### src/rtl/sync_edge.sv
// N-flop input synchronizer with a one-cycle-delayed copy and rise/fall strobes.
// STAGES=0 bypasses the flops for inputs already in the clk_i domain.
module sync_edge #(
    parameter int   STAGES    = 2,
    parameter logic RESET_VAL = 1'b0
) (
    input  logic clk_i,
    input  logic rst_ni,
    input  logic d_i,
    output logic sync_o,
    output logic prev_o,
    output logic rise_o,
    output logic fall_o
);

    generate
        if (STAGES > 0) begin : g_sync
            logic [STAGES-1:0] chain_q;

            always_ff @(posedge clk_i) begin
                if (!rst_ni) begin
                    chain_q <= {STAGES{RESET_VAL}};
                end else begin
                    chain_q[0] <= d_i;
                    for (int i = 1; i < STAGES; i++) begin
                        chain_q[i] <= chain_q[i-1];
                    end
                end
            end

            assign sync_o = chain_q[STAGES-1];
        end else begin : g_bypass
            assign sync_o = d_i;
        end
    endgenerate

    always_ff @(posedge clk_i) begin
        if (!rst_ni) begin
            prev_o <= RESET_VAL;
        end else begin
            prev_o <= sync_o;
        end
    end

    assign rise_o = sync_o & ~prev_o;
    assign fall_o = ~sync_o & prev_o;

endmodule

### src/rtl/shift_reg_rx.sv
// Serial receiver for the sclk/data/latch shift chain: rebuilds the word MSB-first
// and publishes it on latch rise when exactly WIDTH bits were clocked in.
module shift_reg_rx #(
    parameter int WIDTH       = 48,
    parameter int SYNC_STAGES = 2
) (
    input  logic             clk_i,
    input  logic             rst_ni,
    input  logic             sclk_i,
    input  logic             data_i,
    input  logic             latch_i,
    output logic [WIDTH-1:0] data_o,
    output logic             valid_o,
    output logic             frame_err_o,
    output logic             busy_o
);

    localparam int               CNT_W    = $clog2(WIDTH + 2);
    localparam logic [CNT_W-1:0] CNT_FULL = CNT_W'(WIDTH);
    localparam logic [CNT_W-1:0] CNT_SAT  = CNT_W'(WIDTH + 1);

    logic             sclk_rise;
    logic             lat_q;
    logic             lat_rise;
    logic             lat_fall;
    logic             data_sync;
    logic             end_q;
    logic [CNT_W-1:0] count_q;
    logic [WIDTH-1:0] sreg_q;

    logic unused_sclk_sync, unused_sclk_prev, unused_sclk_fall;
    logic unused_lat_sync;
    logic unused_data_prev, unused_data_rise, unused_data_fall;

    // sclk idles high and latch idles low in reset so release produces no edges.
    sync_edge #(.STAGES(SYNC_STAGES), .RESET_VAL(1'b1)) u_sync_sclk (
        .clk_i  (clk_i),
        .rst_ni (rst_ni),
        .d_i    (sclk_i),
        .sync_o (unused_sclk_sync),
        .prev_o (unused_sclk_prev),
        .rise_o (sclk_rise),
        .fall_o (unused_sclk_fall)
    );

    sync_edge #(.STAGES(SYNC_STAGES), .RESET_VAL(1'b0)) u_sync_latch (
        .clk_i  (clk_i),
        .rst_ni (rst_ni),
        .d_i    (latch_i),
        .sync_o (unused_lat_sync),
        .prev_o (lat_q),
        .rise_o (lat_rise),
        .fall_o (lat_fall)
    );

    sync_edge #(.STAGES(SYNC_STAGES), .RESET_VAL(1'b0)) u_sync_data (
        .clk_i  (clk_i),
        .rst_ni (rst_ni),
        .d_i    (data_i),
        .sync_o (data_sync),
        .prev_o (unused_data_prev),
        .rise_o (unused_data_rise),
        .fall_o (unused_data_fall)
    );

    // Shifting is gated by busy_o so a frame cut by reset is ignored until the next latch fall.
    always_ff @(posedge clk_i) begin
        if (!rst_ni) begin
            data_o      <= '0;
            valid_o     <= 1'b0;
            frame_err_o <= 1'b0;
            busy_o      <= 1'b0;
            end_q       <= 1'b0;
            count_q     <= '0;
            sreg_q      <= '0;
        end else begin
            valid_o     <= 1'b0;
            frame_err_o <= 1'b0;
            end_q       <= lat_rise;

            if (sclk_rise && !lat_q && busy_o) begin
                sreg_q <= {sreg_q[WIDTH-2:0], data_sync};
                if (count_q != CNT_SAT) begin
                    count_q <= count_q + CNT_W'(1);
                end
            end

            // Evaluated one cycle after the synced latch rise so a coincident last shift is counted.
            if (end_q && busy_o) begin
                busy_o <= 1'b0;
                if (count_q == CNT_FULL) begin
                    data_o  <= sreg_q;
                    valid_o <= 1'b1;
                end else if (count_q != '0) begin
                    frame_err_o <= 1'b1;
                end
            end

            if (lat_fall) begin
                count_q <= '0;
                busy_o  <= 1'b1;
            end
        end
    end

endmodule

### config.mk
export PLATFORM = ihp-sg13g2
export DESIGN_NAME = shift_reg_rx
export DESIGN_NICKNAME = d
export VERILOG_FILES = /design/src/rtl/sync_edge.sv /design/src/rtl/shift_reg_rx.sv
export SDC_FILE = /design/constraint.sdc
export NUM_CORES = 1
export LEC_CHECK = 0
export ABC_CLOCK_PERIOD_IN_PS = 1000
export BUFFER_PORTS_ARGS = -buffer_cell sg13g2_buf_1
export CORE_UTILIZATION = 33
export CTS_CLUSTER_SIZE = 4
export DETAILED_ROUTE_END_ITERATION = 7
export GPL_ROUTABILITY_DRIVEN = 0
export SETUP_SLACK_MARGIN = 0.3
export SYNTH_ARGS = -nofsm -noshare
export SYNTH_HDL_FRONTEND = slang
export SYNTH_SLANG_ARGS = --single-unit
### constraint.sdc
create_clock -name clk_i -period 1 [get_ports clk_i]
set_clock_uncertainty 0.15 [all_clocks]
set_input_delay 0.15 -clock clk_i [delete_from_list [all_inputs] [get_ports clk_i]]
set_output_delay 0.15 -clock clk_i [all_outputs]
set_load 0.01 [all_outputs]
==> flow_summary.toml, run 1 <==
[final_layout]
drive_gt1_share_pct = 46.88
nets = 825
postLayoutCellArea_mm2 = 0.01489
num_antenna_cells = 0
num-fill-cells = 1481
area_growth_pct = 59.80
final_util_pct = 53.43

[route]
drtAntennaViolNets = 0
wirelength_metal2_um = 10740
via_per_inst = 5.031
drc_errors = 0
wl_metal3_um = 6808
dr.pass1.iters = 4
vias = 4186
wl_per_cell_um = 21.66
initialDrtViolationCount = 169
routed_wl_um = 18020
wl_metal4_um = 473

[timing]
setup_violations = 104
maxSlewViolCount = 0
fin_crit_sh_pct = 124.2
slew_headroom_pct = 92.38
drv_fanout = 1
hold_viol_final = 11
period_minus_slack_ns = 1.242
tns_ns = -14.39
tightest_slew_ns = 0.1912
fmax_mhz = 805.3
setup_ws_ns = -0.2417
holdWs_ns = -0.09331
rsz0062_at_grt = "true"

[clocking]
cts-root-buf = "buf_8"
cts_buffer_depth = 3
clk_latency_ns = 0.37
cts_tree = "built"
hold_buffers = 3
cts.sinks = 114
cts.clk_slew.worst_paths_ns = 0.02
cts_max_level = 5
cts_buffers = 49

[setup_path]
ff2ff_path_depth = 6
start_kind = "flop"
required_ns = 1.09
critPathArrivalTime_ns = 1.33
worstSetupPathType = "flop to flop"
worstSetupEndpointType = "flop"
rr_endpoint = "data_o[11]"
r2r-start = "count_q[3]"
path_max_fanout = 8
rrSetupSlack_ns = -0.24

[worst_hold_path]
holdPathStages = 3
worstHoldStart = "rst_ni"
holdCritPathClass = "primary input to flop"
min_to = "sreg_q[38]"

[power]
swShare_pct = 15.56
p_per_area_mw_per_mm2 = 879.9
p_seq_share_pct = 47.3
pwr-share-comb_pct = 1.9
p_int_mw = 11.06
p_leak_nw = 954.0
ir_drop_mv = 13.74
p_switching_mw = 2.038
clkPwrFrac_pct = 50.8

[die]
start_util_pct = 33.43
die_area_mm2 = 0.04121
core_mm2 = 0.02786
nWellTaps = 0
num_rows = 44
io_pins = 56
die_h_um = 203.0
die_x_um = 203.0

[yosys]
yosysSeqAreaShare_pct = 59.95
synth_top_area_share_pct = 59.95
netlist_instances = 490
synth_area_leaders = "dfrbpq_1 60%, a21oi_1 7.1%, nand2_1 5.5%, nand2b_1 5.2%, nand3_1 5.0%"
synth-warning-count = 1
ys_seq_elements = 114
synth.cell_area_mm2 = 0.009315
avgSynthCellArea_um2 = 19.01
yosys.area.top_type = "dfrbpq_1"
synth_cell_type_count = 28

[grt]
grt_pass1_vias = 4515
grtUsageTotal_pct = 5.858
grt_max_degree = 17
antenna_found_initial = 0
overflow = 0
grt_pass1_wl_um = 28240

[status]
outcome = "complete, but fails checks"
violations = "negative hold slack, max-fanout violations, negative setup slack"

[run]
cap_violations = 0

[placement]
dp_hpwl_um = 11800
dpl-instance-area_mm2 = 0.01129
place_ws_ns = -0.2886
portBuffers = 55
[cell usage after synthesis]
| master | number |
|---|---|
| xor2_1 | 3 |
| nand4_1 | 2 |
| a21oi_2 | 29 |
| inv_1 | 1 |
| nand3_1 | 51 |
| inv_2 | 1 |
| dfrbpq_1 | 114 |
| a21oi_1 | 73 |
| and2_1 | 9 |
| nor4_2 | 1 |
| nor2b_1 | 3 |
| and3_1 | 1 |
| buf_2 | 8 |
| xnor2_1 | 1 |
| nor2_1 | 4 |
| buf_16 | 4 |
| buf_4 | 5 |
| dlygate4sd2_1 | 2 |
| nand2_1 | 70 |
| nand2_2 | 29 |
| nand2b_1 | 53 |
| or3_1 | 2 |
| and4_1 | 1 |
| nor3_1 | 1 |
| o21ai_1 | 1 |
| buf_8 | 3 |
| tiehi | 1 |
| buf_1 | 17 |
[registers in the layout, indices dropped and copies added (netlist names)]
signal                       cells
frame_err_o                      1
u_sync_data.g_sync.chain_q       2
valid_o                          1
sreg_q                          48
u_sync_sclk.prev_o               1
count_q                          6
data_o                          48
u_sync_latch.g_sync.chain_q      2
u_sync_latch.prev_o              1
busy_o                           1
end_q                            1
u_sync_sclk.g_sync.chain_q       2
[layout make-up]
| class | count | area (um2) | area share [%] |
|---|---|---|---|
| inverter | 2 | 12.70 | 0.08532 |
| timing repair buffer | 205 | 3086 | 20.73 |
| clock inverter | 14 | 76.20 | 0.5119 |
| sequential | 114 | 5630 | 37.82 |
| tie | 114 | 827.4 | 5.558 |
| multi-input combinational | 334 | 3749 | 25.18 |
| clock buffer | 49 | 1504 | 10.10 |
[metrics by stage]
| stage | instances | total power [mW] |
|---|---|---|
| 2_1_floorplan | 603 | 6.358 |
| 3_3_place_gp | 698 | 6.433 |
| 3_5_place_dp | 698 | 6.437 |
| 4_1_cts | 817 | 13.14 |
| 5_1_grt | 832 | 13.44 |
| 6_report | 832 | 13.10 |
[power groups by stage]
stage               combinational, mW  sequential, mW  clock (mW)
finish                          0.252            6.19        6.65
detailed placement              0.201            6.24           0
global route                    0.278            6.19        6.97
floorplan                       0.122            6.24           0
CTS                             0.234            6.19        6.71
global placement                0.197            6.24           0
[critical path, stage by stage, from the launching register on]
cell and delay [ns]:
dfrbpq_2 0.18, nor4_2 0.16, and4_2 0.28, buf_8 0.13, buf_8 0.10, nand2_2 0.06
a21oi_2 0.06
[routing by layer]
metal | GRT usage, % | vias up | share of wire, %
Metal1 | - | 2291 | -
Metal2 | 15.78 | 1840 | 60
Metal3 | 8.299 | 55 | 38
Metal4 | 0.2597 | 0 | 2.6
Metal5 | 0 | - | 0
[cells by family after synthesis]
group	synth area share (%)
flops	59.95
xor+xnor	0.6233
buf+inv	6.038
simple gates	21.58
other cells	0.07791
compound gates	11.73
[worst max path at each step]
stage / startpoint / end / slack, ns / cells past startpoint
2_1_floorplan: count_q[3] / data_o[9] / -0.14 / 7
4_1_cts: count_q[3] / data_o[37] / -0.23 / 6
3_3_place_gp: count_q[0] / data_o[28] / -0.24 / 6
5_1_grt: count_q[3] / data_o[9] / -0.31 / 6
3_5_place_dp: count_q[0] / data_o[28] / -0.29 / 6
6_report: count_q[3] / data_o[11] / -0.24 / 6
[repair_timing]
action | CTS | global route
cloned | 0 | 0
setup buffers | 53 | 15
resized for setup | 188 | 55
setup endpoints to repair | 155 | 156
hold endpoints to repair | 13 | 11
pin swaps | 53 | 31
[layout by cell type (no fill, tap or decap), types with 2 or more instances in the layout]
cell type and instances:
a21oi_1 10, a21oi_2 92, and2_1 9, buf_1 78
buf_16 30, buf_2 46, buf_4 10, buf_8 87
dfrbpq_1 89, dfrbpq_2 25, dlygate4sd3_1 3, inv_1 15
nand2_1 5, nand2_2 94, nand2b_1 53, nand3_1 51
nand4_1 2, nor2_1 4, nor2b_2 2, or3_1 2
tiehi 114, xor2_1 3
Note: power is estimated with default switching activity, not from simulation.
==> run 2, diff against run 1 <==
--- a/config.mk
+++ b/config.mk
@@ -7,10 +7,13 @@
 export LEC_CHECK = 0
 export ABC_CLOCK_PERIOD_IN_PS = 1000
 export BUFFER_PORTS_ARGS = -buffer_cell sg13g2_buf_1
+export CELL_PAD_IN_SITES_DETAIL_PLACEMENT = 0
+export CELL_PAD_IN_SITES_GLOBAL_PLACEMENT = 1
 export CORE_UTILIZATION = 33
 export CTS_CLUSTER_SIZE = 4
 export DETAILED_ROUTE_END_ITERATION = 7
 export GPL_ROUTABILITY_DRIVEN = 0
+export PLACE_DENSITY_LB_ADDON = 0.1
 export SETUP_SLACK_MARGIN = 0.3
 export SYNTH_ARGS = -nofsm -noshare
 export SYNTH_HDL_FRONTEND = slang
==> run 2 against run 1 <==
Effect of this change: the run still ends with negative hold slack, max-fanout violations, negative setup slack unresolved; largest power group unchanged; highest routed layer unchanged; sequential power about the same; core utilization down 0.48 points; clock power about the same; routed wire length down 3.8%; first-iteration DRC count down 29%; critical path type unchanged; design area down 0.90%.
==> flow_summary.toml, run 2 (synthesized netlist as in run 1, its figures left out) <==
[status]
outcome = "complete, but fails checks"
violations = "negative hold slack, max-fanout violations, negative setup slack"

[clocking]
cts_max_level = 5
cts.clk_slew.worst_paths_ns = 0.02
cts.sinks = 114
cts_buffer_depth = 3
cts-root-buf = "buf_8"
cts_buffers = 49
cts_tree = "built"
hold_buffers = 3
clk_latency_ns = 0.37

[route]
routed_wl_um = 17330
dr.pass1.iters = 4
via_per_inst = 4.844
wl_per_cell_um = 20.63
drc_errors = 0
drtAntennaViolNets = 0
vias = 4069
initialDrtViolationCount = 120

[die]
core_mm2 = 0.02786
io_pins = 56
die_area_mm2 = 0.04121
nWellTaps = 0
start_util_pct = 33.43
num_rows = 44
die_h_um = 203.0
die_x_um = 203.0

[final_layout]
mostFrequentLayoutCells = "114 x tiehi, 95 x dfrbpq_1, 88 x buf_1"
layout.cells.non_filler = 840
drive_gt1_share_pct = 42.86
largestRegisters = "data_o x48, sreg_q x48, count_q x6"
nets = 833
mostFrequentLayoutCell = "tiehi"
num_antenna_cells = 0
area_growth_pct = 58.36

[grt]
grt_pass1_wl_um = 27660
busiest_layer = "Metal2"
grt_use_metal2_pct = 14.49
antenna_found_initial = 0
metal4_usage_pct = 0
grt.metal3_usage_pct = 9.185
grtUsageTotal_pct = 5.773
overflow = 0
grt_max_degree = 17
grt_pass1_vias = 4468

[timing]
period_minus_slack_ns = 1.258
setup_violations = 104
holdWs_ns = -0.1111
drv_fanout = 1
rsz0062_at_grt = "true"
setup_ws_ns = -0.2584
slew_headroom_pct = 89.86
tns_ns = -16.63
maxSlewViolCount = 0
fin_crit_sh_pct = 125.8
fmax_mhz = 794.7
hold_viol_final = 6
tightest_slew_ns = 0.2543

[power]
ir_drop_mv = 15.52
p_leak_nw = 935.5
p_per_area_mw_per_mm2 = 886.3

[setup_path]
crit_path_max_incr_delay_ns = 0.23
crit_top_cell = "buf_4"
critPathArrivalTime_ns = 1.35
worst-path-buf-inv = 2
required_ns = 1.09
cp_cell_sequence = "nor4_2 -> and4_2 -> buf_4 -> buf_4 -> nand2b_1 -> a21oi_2"
cp_slowest_cell = "and4_2"
worstSetupPathType = "flop to flop"
worstSetupEndpointType = "flop"
crit_family = "simple AND/OR/NAND/NOR gates"
path_max_fanout = 8
start_kind = "flop"

[worst_hold_path]
holdCritPathClass = "primary input to flop"

[placement]
dpl.cell_count = 708
portBuffers = 55
place_ws_ns = -0.3773
dp_hpwl_um = 11640

[run]
cap_violations = 0
-- run 2: cell types whose count changed in the layout (fill, tap and decap cells not counted), sizes merged --
cell | before | now
buf | 251 | 259
-- run 2: tightest hold or removal path: stages --
cell,delay [ns]
buf_1,0.07
inv_2,0.10
a21oi_2,0.04
-- run 2: area by class of cell --
cell class	count	area [um2]
timing repair buffer	213	3057
clock inverter	14	76.20
fill	1599	13110
inverter	2	12.70
sequential	114	5619
multi-input combinational	334	3654
tie	114	827.4
clock buffer	49	1504
-- run 2: what timing repair did --
item,in CTS,in global routing
endpoints found under the hold margin,12,5
setup buffers,51,15
endpoints found under the setup margin,156,156
cloned,0,0
gates resized for setup,163,51
pin swaps,28,29
-- run 2: final timing paths --
kind                                                  endpoint  slack, ns  cells past startpoint                           start
worst max register to register                      data_o[16]      -0.26                      6                      count_q[1]
worst max-delay path                                data_o[16]      -0.26                      6                      count_q[1]
worst min-delay path                                sreg_q[42]      -0.11                      3                          rst_ni
worst min register to register  u_sync_latch.g_sync.chain_q[1]       0.11                      1  u_sync_latch.g_sync.chain_q[0]
-- run 2: metrics by stage --
step	cell area, um2	total power, mW	utilization [%]
finish	14750	13.07	52.94
global route	14750	13.49	52.94
CTS	14210	13.15	51.00
detailed placement	11240	6.422	40.35
global placement	11230	6.422	40.32
floorplan	10450	6.358	-
-- run 2: layer usage --
metal	wire length [um]	vias up
Metal1	-	2319
Metal2	9894	1720
Metal3	7273	30
Metal4	165	0
Metal5	0	-
-- run 2: power breakdown --
| part | internal [mW] | switching (mW) | total (mW) |
|---|---|---|---|
| registers | 6.19 | 0.00399 | 6.19 |
| logic | 0.0909 | 0.153 | 0.244 |
| clock network | 4.77 | 1.86 | 6.64 |
| total | 11.1 | 2.02 | 13.1 |
